File: src/rtl/cont_rre_gen_if.sv
// Control and result bundle for the cont_rre_gen reciprocal frequency meter.
interface cont_rre_gen_if #(
    parameter int CNT_W = 32
);
    logic             en;
    logic             div_clk;
    logic             signal_x;
    logic [CNT_W-1:0] fcont_0;
    logic [CNT_W-1:0] fcont_x;
    logic             valid;
    logic             ovf;
    logic             timeout;
    logic             busy;

    modport master (
        output en, div_clk, signal_x,
        input  fcont_0, fcont_x, valid, ovf, timeout, busy
    );

    modport slave (
        input  en, div_clk, signal_x,
        output fcont_0, fcont_x, valid, ovf, timeout, busy
    );
endinterface

File: src/rtl/cont_rre_gen.sv
// Equal-precision frequency meter: counts clk cycles and signal_x periods over a
// gate window whose start and stop are both aligned to rising edges of signal_x.
module cont_rre_gen #(
    parameter int CNT_W       = 32,
    parameter int SYNC_STAGES = 2,
    parameter int INT_GATE    = 0,
    parameter int GATE_LEN    = 1000000,
    parameter int TIMEOUT     = 1048576
) (
    input logic           clk,
    input logic           rst,
    cont_rre_gen_if.slave bus
);
    localparam int TMAX  = (TIMEOUT > GATE_LEN) ? TIMEOUT : GATE_LEN;
    localparam int TMR_W = $clog2(TMAX + 2);
    localparam logic [TMR_W-1:0] TO_LAST   = TMR_W'(TIMEOUT - 1);
    localparam logic [TMR_W-1:0] GATE_LAST = TMR_W'(GATE_LEN - 1);

    typedef enum logic [2:0] {IDLE, ARMED, COUNT, CLOSING, DONE} state_e;

    state_e                 state_q;
    logic [SYNC_STAGES-1:0] sync_q;
    logic                   prev_q;
    logic [CNT_W-1:0]       cont_0_q, cont_x_q;
    logic [CNT_W-1:0]       fcont_0_q, fcont_x_q;
    logic [TMR_W-1:0]       tmr_q;
    logic                   sat_q, valid_q, ovf_q, timeout_q, busy_q;

    logic                   sig_rise, gate, tmr_expired;
    logic [CNT_W-1:0]       cont_0_d, cont_x_d;
    logic                   sat_0_d, sat_x_d;
    logic [TMR_W-1:0]       tmr_d;

    assign sig_rise    = sync_q[SYNC_STAGES-1] & ~prev_q;
    assign tmr_expired = (tmr_q == TO_LAST);
    assign tmr_d       = tmr_q + TMR_W'(1);

    always_comb begin
        sat_0_d  = &cont_0_q;
        sat_x_d  = &cont_x_q;
        cont_0_d = sat_0_d ? cont_0_q : cont_0_q + CNT_W'(1);
        cont_x_d = sat_x_d ? cont_x_q : cont_x_q + CNT_W'(1);
    end

    // Internal gate drops on the cycle whose count (itself included) reaches GATE_LEN,
    // so an edge landing exactly there is the stop edge; tmr_q is used as cont_0 may saturate.
    always_comb begin
        if (INT_GATE == 0)
            gate = bus.div_clk;
        else if (state_q == COUNT)
            gate = (tmr_q < GATE_LAST);
        else
            gate = 1'b1;
    end

    always_ff @(posedge clk) begin
        if (!rst) begin
            state_q   <= IDLE;
            sync_q    <= '0;
            prev_q    <= 1'b0;
            cont_0_q  <= '0;
            cont_x_q  <= '0;
            fcont_0_q <= '0;
            fcont_x_q <= '0;
            tmr_q     <= '0;
            sat_q     <= 1'b0;
            valid_q   <= 1'b0;
            ovf_q     <= 1'b0;
            timeout_q <= 1'b0;
            busy_q    <= 1'b0;
        end else begin
            sync_q    <= {sync_q[SYNC_STAGES-2:0], bus.signal_x};
            prev_q    <= sync_q[SYNC_STAGES-1];
            valid_q   <= 1'b0;
            timeout_q <= 1'b0;
            if (!bus.en) begin
                state_q  <= IDLE;
                busy_q   <= 1'b0;
                cont_0_q <= '0;
                cont_x_q <= '0;
                tmr_q    <= '0;
            end else begin
                case (state_q)
                    IDLE: begin
                        cont_0_q <= '0;
                        cont_x_q <= '0;
                        tmr_q    <= '0;
                        if (gate) begin
                            state_q <= ARMED;
                            busy_q  <= 1'b1;
                            sat_q   <= 1'b0;
                        end
                    end
                    ARMED: begin
                        if (sig_rise) begin
                            cont_0_q <= '0;
                            cont_x_q <= '0;
                            tmr_q    <= '0;
                            state_q  <= COUNT;
                        end else if (tmr_expired) begin
                            timeout_q <= 1'b1;
                            tmr_q     <= '0;
                            state_q   <= IDLE;
                            busy_q    <= 1'b0;
                        end else begin
                            tmr_q <= tmr_d;
                        end
                    end
                    COUNT: begin
                        cont_0_q <= cont_0_d;
                        if (sig_rise)
                            cont_x_q <= cont_x_d;
                        sat_q <= sat_q | sat_0_d | (sig_rise & sat_x_d);
                        if (!gate) begin
                            tmr_q   <= '0;
                            state_q <= sig_rise ? DONE : CLOSING;
                        end else begin
                            tmr_q <= tmr_d;
                        end
                    end
                    CLOSING: begin
                        cont_0_q <= cont_0_d;
                        sat_q    <= sat_q | sat_0_d | (sig_rise & sat_x_d);
                        if (sig_rise) begin
                            cont_x_q <= cont_x_d;
                            tmr_q    <= '0;
                            state_q  <= DONE;
                        end else if (tmr_expired) begin
                            timeout_q <= 1'b1;
                            tmr_q     <= '0;
                            state_q   <= IDLE;
                            busy_q    <= 1'b0;
                        end else begin
                            tmr_q <= tmr_d;
                        end
                    end
                    DONE: begin
                        fcont_0_q <= cont_0_q;
                        fcont_x_q <= cont_x_q;
                        ovf_q     <= sat_q;
                        valid_q   <= 1'b1;
                        tmr_q     <= '0;
                        state_q   <= IDLE;
                        busy_q    <= 1'b0;
                    end
                    default: begin
                        state_q <= IDLE;
                        busy_q  <= 1'b0;
                    end
                endcase
            end
        end
    end

    assign bus.fcont_0 = fcont_0_q;
    assign bus.fcont_x = fcont_x_q;
    assign bus.valid   = valid_q;
    assign bus.ovf     = ovf_q;
    assign bus.timeout = timeout_q;
    assign bus.busy    = busy_q;
endmodule
File: src/flat_wrapper.sv
// flat-port wrapper written by rule: the top's interface ports become plain ports
module cont_rre_gen_flat 
#(
    parameter int CNT_W       = 32,
    parameter int SYNC_STAGES = 2,
    parameter int INT_GATE    = 0,
    parameter int GATE_LEN    = 1000000,
    parameter int TIMEOUT     = 1048576
)
  (clk, rst, bus_en, bus_div_clk, bus_signal_x, bus_fcont_0, bus_fcont_x, bus_valid, bus_ovf, bus_timeout, bus_busy);
  cont_rre_gen_if #(.CNT_W(CNT_W)) bus_i ();
  input logic clk;
  input logic rst;
  input wire logic [$bits(bus_i.en)-1:0] bus_en;
  input wire logic [$bits(bus_i.div_clk)-1:0] bus_div_clk;
  input wire logic [$bits(bus_i.signal_x)-1:0] bus_signal_x;
  output wire logic [$bits(bus_i.fcont_0)-1:0] bus_fcont_0;
  output wire logic [$bits(bus_i.fcont_x)-1:0] bus_fcont_x;
  output wire logic [$bits(bus_i.valid)-1:0] bus_valid;
  output wire logic [$bits(bus_i.ovf)-1:0] bus_ovf;
  output wire logic [$bits(bus_i.timeout)-1:0] bus_timeout;
  output wire logic [$bits(bus_i.busy)-1:0] bus_busy;
  assign bus_i.en = bus_en;
  assign bus_i.div_clk = bus_div_clk;
  assign bus_i.signal_x = bus_signal_x;
  assign bus_fcont_0 = bus_i.fcont_0;
  assign bus_fcont_x = bus_i.fcont_x;
  assign bus_valid = bus_i.valid;
  assign bus_ovf = bus_i.ovf;
  assign bus_timeout = bus_i.timeout;
  assign bus_busy = bus_i.busy;
  cont_rre_gen #(.CNT_W(CNT_W), .SYNC_STAGES(SYNC_STAGES), .INT_GATE(INT_GATE), .GATE_LEN(GATE_LEN), .TIMEOUT(TIMEOUT)) u_core (.clk(clk), .rst(rst), .bus(bus_i));
endmodule
File: config.mk
export PLATFORM = ihp-sg13g2
export DESIGN_NAME = cont_rre_gen_flat
export DESIGN_NICKNAME = d
export VERILOG_FILES = /design/src/rtl/cont_rre_gen_if.sv /design/src/rtl/cont_rre_gen.sv /design/src/flat_wrapper.sv
export SDC_FILE = /design/constraint.sdc
export NUM_CORES = 1
export LEC_CHECK = 0
export BUFFER_PORTS_ARGS = -buffer_cell sg13g2_buf_2
export CORE_ASPECT_RATIO = 1.4
export CORE_MARGIN = 35
export CORE_UTILIZATION = 54
export DETAILED_ROUTE_END_ITERATION = 10
export GPL_TIMING_DRIVEN = 0
export MAX_ROUTING_LAYER = Metal4
export PLACE_DENSITY_LB_ADDON = 0.1
export RECOVER_POWER = 50
export SLEW_MARGIN = 25
export SYNTH_ARGS = -nofsm -noshare
export SYNTH_HDL_FRONTEND = slang
export SYNTH_SLANG_ARGS = --single-unit
File: constraint.sdc
create_clock -name clk -period 1.7 [get_ports clk]
set_clock_uncertainty 0.2 [all_clocks]
set_input_delay 0.085 -clock clk [delete_from_list [all_inputs] [get_ports clk]]
set_output_delay 0.085 -clock clk [all_outputs]
set_load 0.05 [all_outputs]
### After elaboration in Yosys (flattened, before gate mapping)

Index checks and enable logic that the tools add are counted.

* add/subtract/negate cells: 3
* eq/ne operators: 13
* mux-type cells: 25
* bitwise logic cells: 9
* reduce and logical (&&, ||, !) cells: 17

Operators with widths (count)
* 32-bit one-hot mux with 3 select lines: 2
* 32-bit two-way mux: 4
* 32-bit by 1-bit adder with 32-bit output (second input constant): 2
* 32-bit AND reduction: 2
* 21-bit two-way mux: 3
* 21-bit one-hot mux with 3 select lines: 1
* 21-bit by 1-bit adder with 21-bit output (second input constant): 1
* 21-bit by 20-bit equality test with 1-bit output (second input constant): 1
* 3-bit two-way mux: 6
* 3-bit one-hot mux with 4 select lines: 1
* 2-bit != test (second input constant): 5
* 4-bit AND reduction: 2
* 3-bit by 2-bit equality test with 1-bit output (second input constant): 2
* 1-bit two-way mux: 6
* 2-bit by 1-bit != test with 1-bit output (second input constant): 3
* 2-bit AND reduction: 3
* 3-bit AND reduction: 2
* 3-bit nonzero test: 2
* 2-bit OR reduction: 3
* 1-bit inverter: 5
* 4-bit OR reduction: 1
* 3-bit by 1-bit equality test with 1-bit output (second input constant): 1
* 3-bit equality test (second input constant): 1
* 3-bit logical NOT: 1
* other kinds (5): 7

* register bits after elaboration: 160
* input port bits: 5
* output and inout port bits: 68
* logic and storage cells: 80

### Logic depth before layout (Yosys ltp)

Gate-level depths: netlist of run 1.

* depth after elaboration: 5
* mapped depth: 10

### Worst setup path after synthesis of run 1

OpenSTA, ideal clock, no wires.

* path type: flip-flop to flip-flop
* start point: register u_core.cont_x_q[6]
* end point: register u_core.cont_x_q[30]
* library setup time: 0.117 ns
* arrival time: 1.283 ns
* path slack: 0.101 ns
* stages on the path, launching flop included: 11
* path buffers: 4
* clock period less this slack: 1.599 ns
* cells stage by stage: dfrbpq_1 -> buf_8 -> nand4_1 -> buf_4 -> nor3_2 -> nand4_1 -> o21ai_1 -> buf_4 -> buf_16 -> nand2b_1 -> a21o_1

* cells in the longest elaborated chain, start to end: 4

Ends and longest elaborated chain
* start: declaration: RTL line cont_rre_gen.sv:24 `logic [CNT_W-1:0] cont_0_q, cont_x_q;`
* start signal: assignment: RTL line cont_rre_gen.sv:112 `cont_x_q <= cont_x_d;`
* start signal: assignment: RTL line cont_rre_gen.sv:125 `cont_x_q <= cont_x_d;`
* 32-bit by 1-bit adder with 32-bit output: RTL line cont_rre_gen.sv:42 `cont_x_d = sat_x_d ? cont_x_q : cont_x_q + CNT_W'(1);`
* 32-bit two-way mux: RTL line cont_rre_gen.sv:42
* 32-bit two-way mux: RTL line cont_rre_gen.sv:111, cont_rre_gen.sv:124
* 32-bit one-hot mux with 3 select lines: RTL line cont_rre_gen.sv:83 `case (state_q)`

Several ways; a longest one is shown, not always the timed one. The select of a mux whose other input is x is not followed.
A chain may end at the register's enable or synchronous reset.

### Worst setup path after layout of run 1

* start point: register u_core.cont_x_q[28]
* end point: register u_core.cont_x_q[30]

Same word-level chain as after synthesis.

==> results of run 1 <==
## cells by family after synthesis
group	count (synthesis)
multiplexers	68
buffers and inverters	132
other	1
AO/OA/AOI/OAI	192
flip-flops	160
AND/OR/NAND/NOR	349
XOR/XNOR	9
## worst max-delay path, stage by stage (launching register included)
cell and delay [ps]:
dfrbpq_1 220, nand2_1 210, nor3_1 210, nand4_1 160
buf_2 120, o21ai_1 100, buf_4 150, buf_16 80
buf_16 70, nand2b_1 80, a21o_1 120
## sequential cells by signal, indices dropped and copies added (netlist names)
register and cells:
u_core.bus.busy 1, u_core.bus.fcont_0 32, u_core.sat_q 1, u_core.sync_q 2
u_core.cont_x_q 32, u_core.tmr_q 21, u_core.bus.ovf 1, u_core.prev_q 1
u_core.bus.valid 1, u_core.bus.fcont_x 32, u_core.cont_0_q 32, u_core.bus.timeout 1
u_core.state_q 3
## stage by stage
step	instance area [sq um]	setup WS, ps	instances	total power, mW
floorplan	16680	100.7	1070	5.256
global placement	17320	-216.5	1141	5.291
detailed placement	17630	-594.1	1184	5.307
CTS	20170	-63.18	1279	9.378
global route	20440	-200.9	1300	9.586
finish	20440	-123.1	1300	9.355
## worst paths after layout
path	to	from	depth (start not counted)
max	u_core.cont_x_q[30]	u_core.cont_x_q[28]	10
min	u_core.sync_q[0]	rst	4
max reg2reg	u_core.cont_x_q[30]	u_core.cont_x_q[28]	10
min reg2reg	u_core.sync_q[1]	u_core.sync_q[0]	1
## layout by cell type (no fill, tap or decap), types with 4 or more instances in the layout
master and instances:
nor2b_1 4, dfrbpq_1 138, xor2_1 5, and2_1 100, dlygate4sd3_1 4, a21oi_2 10
and3_1 9, and4_1 4, o21ai_1 92, nand3_1 30, nor2_2 6, a21o_1 6
nor3_1 12, inv_1 33, a21oi_1 75, or2_1 6, nand4_1 37, nor3_2 4
nand3b_1 8, nand2_2 4, buf_16 29, tiehi 160, nand2_1 34, nand2b_1 9
buf_2 37, mux2_1 67, nor2_1 61, buf_8 62, buf_1 187, buf_4 9
a22oi_1 5, xnor2_1 4, a221oi_1 4, nor4_2 7, dfrbpq_2 22
## repair_timing
item,in CTS,in global routing
setup endpoints to repair,110,107
resized for setup,97,69
pin swaps,49,64
hold endpoints to repair,25,0
setup buffers,54,34
hold buffers,4,0
## power groups by stage
stage                     clock (mW)  sequential (mW)  combinational (mW)
final                           4.04             5.11               0.205
after global routing            4.25             5.11               0.227
after floorplan                    0             5.15               0.105
after CTS                       4.08             5.11               0.187
after global placement             0             5.15               0.141
after detailed placement           0             5.15               0.157
## area by class of cell
cell class              count  area share (%)
multi-input cells         618           32.03
inverters                  34          0.9143
plain buffers              76           4.864
flip-flops and latches    160           38.54
repair buffers            203           10.61
clock buffers              49           7.358
tie cells                 160           5.681
## routing by layer
metal   track usage, %  share of wire [%]  up-vias
Metal1               -                  -     3873
Metal2           20.55                 56     3357
Metal3           9.903                 37      304
Metal4          0.7586                6.6        0
Metal5               -                  0        -
==> reports/qor.txt, run 1 <==
Fmax -> 548.5 MHz
Chip Height -> 270.6 um
IO buf count -> 71
clk sinks -> 160
Cell Rows -> 52
number of antenna diodes -> 0
DP HPWL -> 23.65 mm
io pins -> 73
Residual DRC -> 0
multiplexer share of the synthesized area -> 7.960%
Synth Flop Type -> dfrbpq_1
xor/xnor share of the synthesized area -> 0.8416%
Multi-input gate area -> 6548 sq um
CTS buffer count -> 49
Detail Route Metal4 WL -> 2.189 mm
synth unique cells -> 35
vias per cell -> 5.795
final worst setup slack -> -123.1 ps
Core Region -> 28,120 sq um
Synth top cells by count -> dfrbpq_1 (160), and2_1 (102), o21ai_1 (92), a21oi_1 (85)
worst slew pin tran -> 401.9 ps
number of synthesized register bits -> 160
Arr. time, crit path -> 1870 ps
vias in the first global route -> 7,294
Slew HR -> 83.97%
largest net degree at the start of global routing -> 17
H-tree depth -> 5
flop-to-flop setup slack -> -120 ps
gr usage total -> 10.36%
Synth area leaders -> dfrbpq_1 (50%), mux2_1 (7.8%), and2_1 (6.0%), o21ai_1 (5.4%), a21oi_1 (5.0%)
most used standard cell by instance count after synthesis -> dfrbpq_1
Peak VDD IR -> 16,670 uV
count of maximum capacitance violations -> 0
status -> finished, violations left
clock tree buffer depth -> 3
max-fanout violation count -> 1
Flop pwr share -> 54.6%
final WL -> 33.20 mm
Combinational Power Share -> 2.2%
Mapped Cells -> 911
Die Wd -> 213.3 um
NetSw -> 1.386 mW
initial antenna violation count -> 0
Worst-Skew Late Latency -> 380 ps
Yosys top cell by area -> dfrbpq_1
first-pass GRT wire length -> 50.16 mm
vias -> 7,534
RSZ-0062 raised after global routing -> true
combinational family with the most area after synthesis -> simple AND/OR/NAND/NOR gates
Slew Viols, Final -> 0
Pint -> 7.969 mW
Fin. Hold Viols -> 0
Metal3 routed WL -> 12.38 mm
WHS -> 41.44 ps
ratio of cells with drive above 1 in the final layout -> 15.38%
Hold Path Class -> primary input to flop
antenna-violating nets left -> 0
critical setup path kind -> flop to flop
post-synth top area share -> 50.50%
gpl congestion -> 0.6066
Clk pwr share -> 43.2%
remaining global-route overflow -> 0
WL Metal2 -> 18.63 mm
Root Buffer -> buf_8
mapped cell area -> 15,520 sq um
number of DRC violations after detailed-routing iteration 0 -> 527
pwr/cell area -> 457.7 nW/um^2
sum of negative setup slack -> -2631 ps
fin crit period -> 1823 ps
die area -> 57,720 sq um
Switching Share -> 14.81%
wire per inst -> 25.54 um
CP Capture Type -> flop
CTS tree -> built
compound-cell area share of the yosys netlist -> 11.56%
Seq. cell area -> 7878 sq um
crit path max fanout -> 8
post-layout net count -> 1,307
Final setup viols -> 71
Area Overhead vs Synth -> 31.69%
post-layout util -> 72.70%
area share of and/or/nand/nor cells after synthesis -> 20.72%
Req. time, crit path -> 1740 ps
register area share after synthesis -> 50.50%
fillers -> 1,255
Tcrit/Tclk final -> 107.2%
Pre-Repair DR Iteration Count -> 4
YS warnings -> 1
Starting Density -> 55.21%
syn_area_per_cell -> 17.04 sq um
Lkg Pwr -> 634.2 nW
Startpoint Class -> flop
Clock transition at path regs -> 30 ps
failing checks -> max-fanout violations, negative setup slack
Tap Count -> 0
No activity file was read; power rests on OpenSTA's default activity.
==> run 2: changes to the inputs <==
--- a/config.mk
+++ b/config.mk
@@ -5,10 +5,13 @@
 export SDC_FILE = /design/constraint.sdc
 export NUM_CORES = 1
 export LEC_CHECK = 0
+export ABC_AREA = 1
 export BUFFER_PORTS_ARGS = -buffer_cell sg13g2_buf_2
+export CELL_PAD_IN_SITES_DETAIL_PLACEMENT = 1
+export CELL_PAD_IN_SITES_GLOBAL_PLACEMENT = 2
 export CORE_ASPECT_RATIO = 1.4
 export CORE_MARGIN = 35
-export CORE_UTILIZATION = 54
+export CORE_UTILIZATION = 35
 export DETAILED_ROUTE_END_ITERATION = 10
 export GPL_TIMING_DRIVEN = 0
 export MAX_ROUTING_LAYER = Metal4
==> reports/qor.txt, run 2 <==
Starting Density -> 35.97% (-19 points)
capturing point of the worst reg2reg path -> u_core.cont_0_q[1]
Slew HR -> 87.39% (+3.4 points)
IO buf count -> 71 (unchanged)
CTS buffer count -> 49 (unchanged)
Synth top cells by count -> inv_1 (161), dfrbpq_1 (160), nor2_1 (154), nand2_1 (134), nand3_1 (106)
Pre-Repair DR Iteration Count -> 4 (unchanged)
first-pass GRT wire length -> 60.00 mm (+20%)
vias per cell -> 5.103 (-12%)
WL Metal2 -> 23.00 mm (+23%)
Clock transition at path regs -> 30 ps (about the same)
critical setup path kind -> flop to flop
Worst-Skew Late Latency -> 380 ps (about the same)
number of synthesized register bits -> 160 (unchanged)
Detail Route Metal4 WL -> 1.010 mm (-54%)
Cell Rows -> 64 (+23%)
Peak VDD IR -> 5616 uV (-66%)
synth unique cells -> 27 (-23%)
die area -> 78,570 sq um (+36%)
Metal3 routed WL -> 14.63 mm (+18%)
DP HPWL -> 26.81 mm (+13%)
most frequent cells in the layout -> buf_1 (309), tiehi (160), dfrbpq_1 (151)
most common cell after layout, fill and taps aside -> buf_1
gr usage total -> 8.944% (-1.4 points)
Yosys top cell by area -> dfrbpq_1
Area Overhead vs Synth -> 41.21%
Root Buffer -> buf_8
multiplexer share of the synthesized area -> 0% (-8.0 points)
CTS tree -> built
final worst setup slack -> -1424 ps (-1301 ps)
clk sinks -> 160 (unchanged)
Startpoint Class -> flop
post-layout util -> 50.79% (-22 points)
YS warnings -> 1 (unchanged)
worst r2r path cells -> 27 (+17)
largest net degree at the start of global routing -> 17 (unchanged)
post-layout net count -> 1,622 (+24%)
CP Capture Type -> flop
antenna-violating nets left -> 0 (unchanged)
initial antenna violation count -> 0 (unchanged)
Chip Height -> 318.0 um (+18%)
Die Wd -> 247.1 um (+16%)
Hold Path Class -> primary input to flop
io pins -> 73 (unchanged)
WHS -> 14.25 ps (-27.19 ps)
post-synth top area share -> 50.99% (+0.49 points)
Slew Viols, Final -> 0 (unchanged)
vias -> 8,267 (+9.7%)
Synth Flop Type -> dfrbpq_1
number of antenna diodes -> 0 (unchanged)
max-fanout violation count -> 1 (unchanged)
xor/xnor share of the synthesized area -> 0% (-0.84 points)
most used standard cell by instance count after synthesis -> inv_1
RR Startpoint -> u_core.cont_0_q[0]
Tcrit/Tclk final -> 183.8% (+77 points)
combinational family with the most area after synthesis -> simple AND/OR/NAND/NOR gates
register area share after synthesis -> 50.99% (+0.49 points)
compound-cell area share of the yosys netlist -> 11.25% (-0.31 points)
worst slew pin tran -> 316.1 ps (-85.77 ps)
fin crit period -> 3124 ps (+1301 ps)
Fmax -> 320.1 MHz (-42%)
Core Region -> 42,730 sq um (+52%)
Lkg Pwr -> 1276 nW (+100%)
syn_area_per_cell -> 14.09 sq um (-17%)
area share of and/or/nand/nor cells after synthesis -> 27.66% (+6.9 points)
RSZ-0062 raised after global routing -> true
flop-to-flop setup slack -> -1420 ps (-1300 ps)
Mapped Cells -> 1,091 (+20%)
vias in the first global route -> 8,892 (+22%)
Tap Count -> 0 (unchanged)
H-tree depth -> 5 (unchanged)
Fin. Hold Viols -> 0 (unchanged)
number of DRC violations after detailed-routing iteration 0 -> 267 (-49%)
Req. time, crit path -> 1760 ps (+20 ps)
Hold Path Stages -> 5 (+1)
gpl congestion -> 0.5827 (-3.9%)
Final setup viols -> 77 (+8.5%)
Hold Crit Start -> rst
failing checks -> max-fanout violations, negative setup slack
final WL -> 38.64 mm (+16%)
wire per inst -> 23.85 um (-6.6%)
clock tree buffer depth -> 3 (unchanged)
Residual DRC -> 0 (unchanged)
sum of negative setup slack -> -90,400 ps (-87,770 ps)
status -> finished, violations left
hold path endpoint -> u_core.tmr_q[0]
crit path max fanout -> 5 (-3)
count of maximum capacitance violations -> 0 (unchanged)
ratio of cells with drive above 1 in the final layout -> 17.72% (+2.3 points)
pwr/cell area -> 443.9 nW/um^2 (-3.0%)
pre-CTS setup slack -> -2188 ps (-1594 ps)
Arr. time, crit path -> 3180 ps (+1310 ps)
mapped cell area -> 15,370 sq um (-0.97%)
Synth area leaders -> dfrbpq_1 (51%), nor2_1 (7.3%), nand2_1 (6.3%), nand3_1 (6.3%), a21oi_1 (5.9%)
remaining global-route overflow -> 0 (unchanged)
==> run 2: changes by cell type in the layout (fill, tap and decap cells not counted), sizes merged, moves of 8 or more <==
cell	change
nand2	+99
a21oi	+15
nor2b	+8
nand4	-24
buf	+109
nor2	+107
and3	-8
nor3	+18
inv	+129
mux2	-68
nand3	+76
nand2b	+11
o21ai	-14
and2	-94
==> run 2: where the power goes <==
part           internal [mW]  switching, mW  total [mW]
Combinational          0.141          0.219       0.360
Clock                   2.82           1.30        4.13
Sequential              5.13         0.0150        5.15
Total                   8.10           1.54        9.64
==> run 2: worst max-delay path by stage <==
| stage | to | slack [ps] | depth (start not counted) | start |
|---|---|---|---|---|
| after floorplan | u_core.cont_x_q[10] | -1300 | 19 | u_core.cont_x_q[1] |
| after global placement | u_core.cont_x_q[7] | -1880 | 19 | u_core.cont_x_q[1] |
| after detailed placement | u_core.cont_x_q[13] | -2190 | 20 | u_core.cont_x_q[1] |
| after CTS | u_core.cont_x_q[14] | -1380 | 22 | u_core.cont_x_q[0] |
| after global routing | u_core.cont_0_q[24] | -1620 | 27 | u_core.cont_0_q[2] |
| final | u_core.cont_0_q[1] | -1420 | 27 | u_core.cont_0_q[0] |
==> run 2: critical path, cell delays in order (launching register included) <==
cell and delay (ps):
dfrbpq_2 190, nand2_2 60, nor3_2 110, nand4_1 110, buf_2 110, nor3_2 90
nand4_1 150, buf_1 110, nor3_2 110, nand4_1 110, buf_2 110, nor3_2 80
nand4_1 170, nor3_2 140, nand3_1 120, nor3_2 110, buf_1 90, nand3_1 60
buf_2 100, nor2_2 60, nand3_1 100, buf_4 130, nand2_2 80, inv_8 50
buf_1 70, buf_4 90, nor2_2 50, nor2_1 30
==> run 2: per-layer routing <==
metal | up-vias | global-route usage, % | part of all wire (%)
Metal5 | - | - | 0
Metal1 | 4517 | - | -
Metal3 | 122 | 9.121 | 38
Metal4 | 0 | 0.2739 | 2.6
Metal2 | 3628 | 17.39 | 60
==> run 2: layout make-up <==
cell class	instances	area, sq um
multi-input combinational	697	6425
timing repair buffer	317	3019
tie	160	1161
inverter	163	947.1
sequential	160	7855
fill	3073	21030
clock buffer	54	1540
buffer	69	758.4
==> run 2: kinds of logic (layout without fill, tap and decap cells) <==
family | after synthesis | count (layout)
compound gates | 186 | 186
buf+inv | 233 | 603
flops | 160 | 160
other cells | 1 | 160
simple gates | 511 | 511
==> run 2: what timing repair did <==
action	CTS	global route
pin swaps	63	63
hold buffers	7	0
hold endpoints to repair	19	0
resized for setup	78	90
endpoints found under the setup margin	130	119
cloned	0	0
setup buffers	196	57
==> run 2: metrics by stage <==
stage               area [sq um]  total power, mW  cells
floorplan                  16840            5.388   1250
global placement           17480            5.454   1321
detailed placement         17900            5.474   1379
CTS                        21060            9.677   1591
global route               21710            9.930   1620
finish                     21710            9.635   1620
==> run 3: changes to the inputs <==
--- a/config.mk
+++ b/config.mk
@@ -11,12 +11,13 @@
 export CELL_PAD_IN_SITES_GLOBAL_PLACEMENT = 2
 export CORE_ASPECT_RATIO = 1.4
 export CORE_MARGIN = 35
-export CORE_UTILIZATION = 35
+export CORE_UTILIZATION = 41
 export DETAILED_ROUTE_END_ITERATION = 10
 export GPL_TIMING_DRIVEN = 0
 export MAX_ROUTING_LAYER = Metal4
 export PLACE_DENSITY_LB_ADDON = 0.1
 export RECOVER_POWER = 50
+export REMOVE_ABC_BUFFERS = 1
 export SLEW_MARGIN = 25
 export SYNTH_ARGS = -nofsm -noshare
 export SYNTH_HDL_FRONTEND = slang
==> constraint.sdc (replaced) <==
create_clock -name clk -period 4 [get_ports clk]
set_clock_uncertainty 0.2 [all_clocks]
set_input_delay 0.2 -clock clk [delete_from_list [all_inputs] [get_ports clk]]
set_output_delay 0.2 -clock clk [all_outputs]
set_load 0.05 [all_outputs]
==> reports/qor.txt, run 3 (synthesis results as in run 2) <==
status -> finished, violations left
failing checks -> max-fanout violations, negative setup slack
Req. time, crit path -> 4050 ps (+2290 ps)
fin cells -> 1,503 (-7.2%)
CTS tree -> built
hold path endpoint -> u_core.sync_q[1]
RR Startpoint -> u_core.cont_0_q[0]
vias in the first global route -> 8,132 (-8.5%)
IO buf count -> 72 (+1.4%)
Core Region -> 36,400 sq um (-15%)
gpl congestion -> 0.5926 (+1.7%)
cell total after placement -> 1,348 (-2.2%)
most common cell after layout, fill and taps aside -> buf_1
clock tree buffer depth -> 3 (unchanged)
Residual DRC -> 0 (unchanged)
die area -> 69,880 sq um (-11%)
number of DRC violations after detailed-routing iteration 0 -> 238 (-11%)
Final setup viols -> 1 (-99%)
final worst setup slack -> -51.45 ps (+1373 ps)
Die Wd -> 233.6 um (-5.5%)
Root Buffer -> buf_8
RSZ-0062 raised after global routing -> true
critical setup path kind -> flop to flop
worst r2r path cells -> 39 (+44%)
CP Capture Type -> flop
flop-to-flop setup slack -> -50 ps (+1370 ps)
post-layout util -> 53.51% (+2.7 points)
pwr/cell area -> 206.9 nW/um^2 (-53%)
worst slew pin tran -> 442.7 ps (+126.6 ps)
Fmax -> 246.8 MHz (-23%)
antenna-violating nets left -> 0 (unchanged)
max-fanout violation count -> 1 (unchanged)
wire per inst -> 23.33 um (-2.2%)
Cell Rows -> 59 (-7.8%)
Max stage delay cell, worst path -> dfrbpq_2
Arr. time, crit path -> 4100 ps (+920 ps)
capturing point of the worst reg2reg path -> u_core.cont_0_q[25]
Chip Height -> 299.1 um (-5.9%)
Crit path top cell by count -> buf_1
fin crit period -> 4051 ps (+927.2 ps)
count of maximum capacitance violations -> 0 (unchanged)
Critical Path Max Stage Delay -> 190 ps (about the same)
clk sinks -> 160 (unchanged)
Tcrit/Tclk final -> 101.3% (-82 points)
Hold Path Stages -> 2 (-3)
Worst-Skew Late Latency -> 370 ps (about the same)
vias -> 7,900 (-4.4%)
pre-CTS setup slack -> -498.6 ps (+1690 ps)
final WL -> 35.06 mm (-9.3%)
Slew HR -> 82.34% (-5.0 points)
largest net degree at the start of global routing -> 17 (unchanged)
io pins -> 73 (unchanged)
H-tree depth -> 5 (unchanged)
post-layout net count -> 1,509 (-7.0%)
Hold Crit Start -> u_core.sync_q[0]
Area Overhead vs Synth -> 26.70%
gr usage total -> 8.859% (-0.085 points)
Tap Count -> 0 (unchanged)
fillers -> 2,672 (-13%)
Clock transition at path regs -> 30 ps (about the same)
initial antenna violation count -> 0 (unchanged)
Peak VDD IR -> 2776 uV (-51%)
Lkg Pwr -> 987.0 nW (-23%)
Hold Path Class -> flop to flop
most frequent cells in the layout -> buf_1 (255), inv_1 (160), tiehi (160)
vias per cell -> 5.256 (+3.0%)
Slew Viols, Final -> 0 (unchanged)
Starting Density -> 42.23% (+6.3 points)
crit path max fanout -> 4 (-1)
Fin. Hold Viols -> 0 (unchanged)
remaining global-route overflow -> 0 (unchanged)
worst path bufs/invs -> 24 (+15)
CTS buffer count -> 49 (unchanged)
delay-heaviest family, CP -> buffers and inverters
DP HPWL -> 24.90 mm (-7.1%)
ratio of cells with drive above 1 in the final layout -> 7.057% (-11 points)
first-pass GRT wire length -> 53.60 mm (-11%)
Startpoint Class -> flop
Pre-Repair DR Iteration Count -> 5 (+1)
## run 3: cell types whose count changed in the layout (fill, tap and decap cells not counted), moves of 13 or more
cell	change
a21oi_1	+13
buf_2	-20
a21oi_2	-13
nand2_2	-19
nor2_2	-61
buf_16	-14
nand2_1	+19
nor2_1	+61
inv_1	+14
buf_1	-54
buf_8	-14
## run 3: power breakdown
part	total, mW	internal, mW	switching (mW)
sequential	2.19	2.18	0.00747
combinational	0.112	0.0297	0.0818
clock	1.73	1.19	0.544
total	4.03	3.40	0.633
## run 3: cell type report
class	instances	area, sq um	area share, %
diodes	1	5.443	0.02795
clock buffers	49	1504	7.723
inverters	163	907.2	4.658
multi-input cells	697	6020	30.91
flip-flops and latches	160	7842	40.26
tie cells	160	1161	5.962
repair buffers	273	2036	10.45
## run 3: routing by layer
layer	up-vias	routed length [um]	global-route usage [%]
Metal1	4282	-	-
Metal2	3521	20040	16.66
Metal3	97	14270	9.627
Metal4	0	750	0.09768
Metal5	-	0	-
## run 3: metrics by stage
| step | setup TNS, ps | area (sq um) | hold WS [ps] | total power, mW |
|---|---|---|---|---|
| detailed placement | -18980 | 17240 | 50.06 | 2.315 |
| CTS | 0 | 19150 | 57.59 | 4.054 |
| floorplan | 0 | 15890 | 38.83 | 2.271 |
| global route | -3703 | 19470 | 72.52 | 4.140 |
| finish | -51.45 | 19480 | 56.55 | 4.031 |
| global placement | -177530 | 16540 | 46.97 | 2.307 |
## run 3: timing repair
item,4_1_cts,5_1_grt
cloned,0,0
endpoints found under the hold margin,5,0
gates resized for setup,6,13
pin swaps,9,20
hold buffers,3,0
endpoints found under the setup margin,58,62
setup buffers,47,63
## run 3: worst min-delay path, stage by stage, from the launching register on
cell and delay (ps):
dfrbpq_1 160, nand2_1 40, inv_1 20
## run 3: worst max path at each step
stage	start	endpoint	slack (ps)	cells past startpoint
after detailed placement	u_core.cont_0_q[1]	u_core.cont_0_q[19]	-500	24
after global routing	u_core.cont_0_q[1]	u_core.cont_0_q[25]	-300	39
final	u_core.cont_0_q[0]	u_core.cont_0_q[25]	-50	39
after CTS	u_core.cont_x_q[2]	u_core.cont_x_q[1]	3	21
after global placement	u_core.state_q[0]	u_core.bus.fcont_x[8]	-1920	4
after floorplan	u_core.cont_x_q[1]	u_core.cont_x_q[0]	110	17
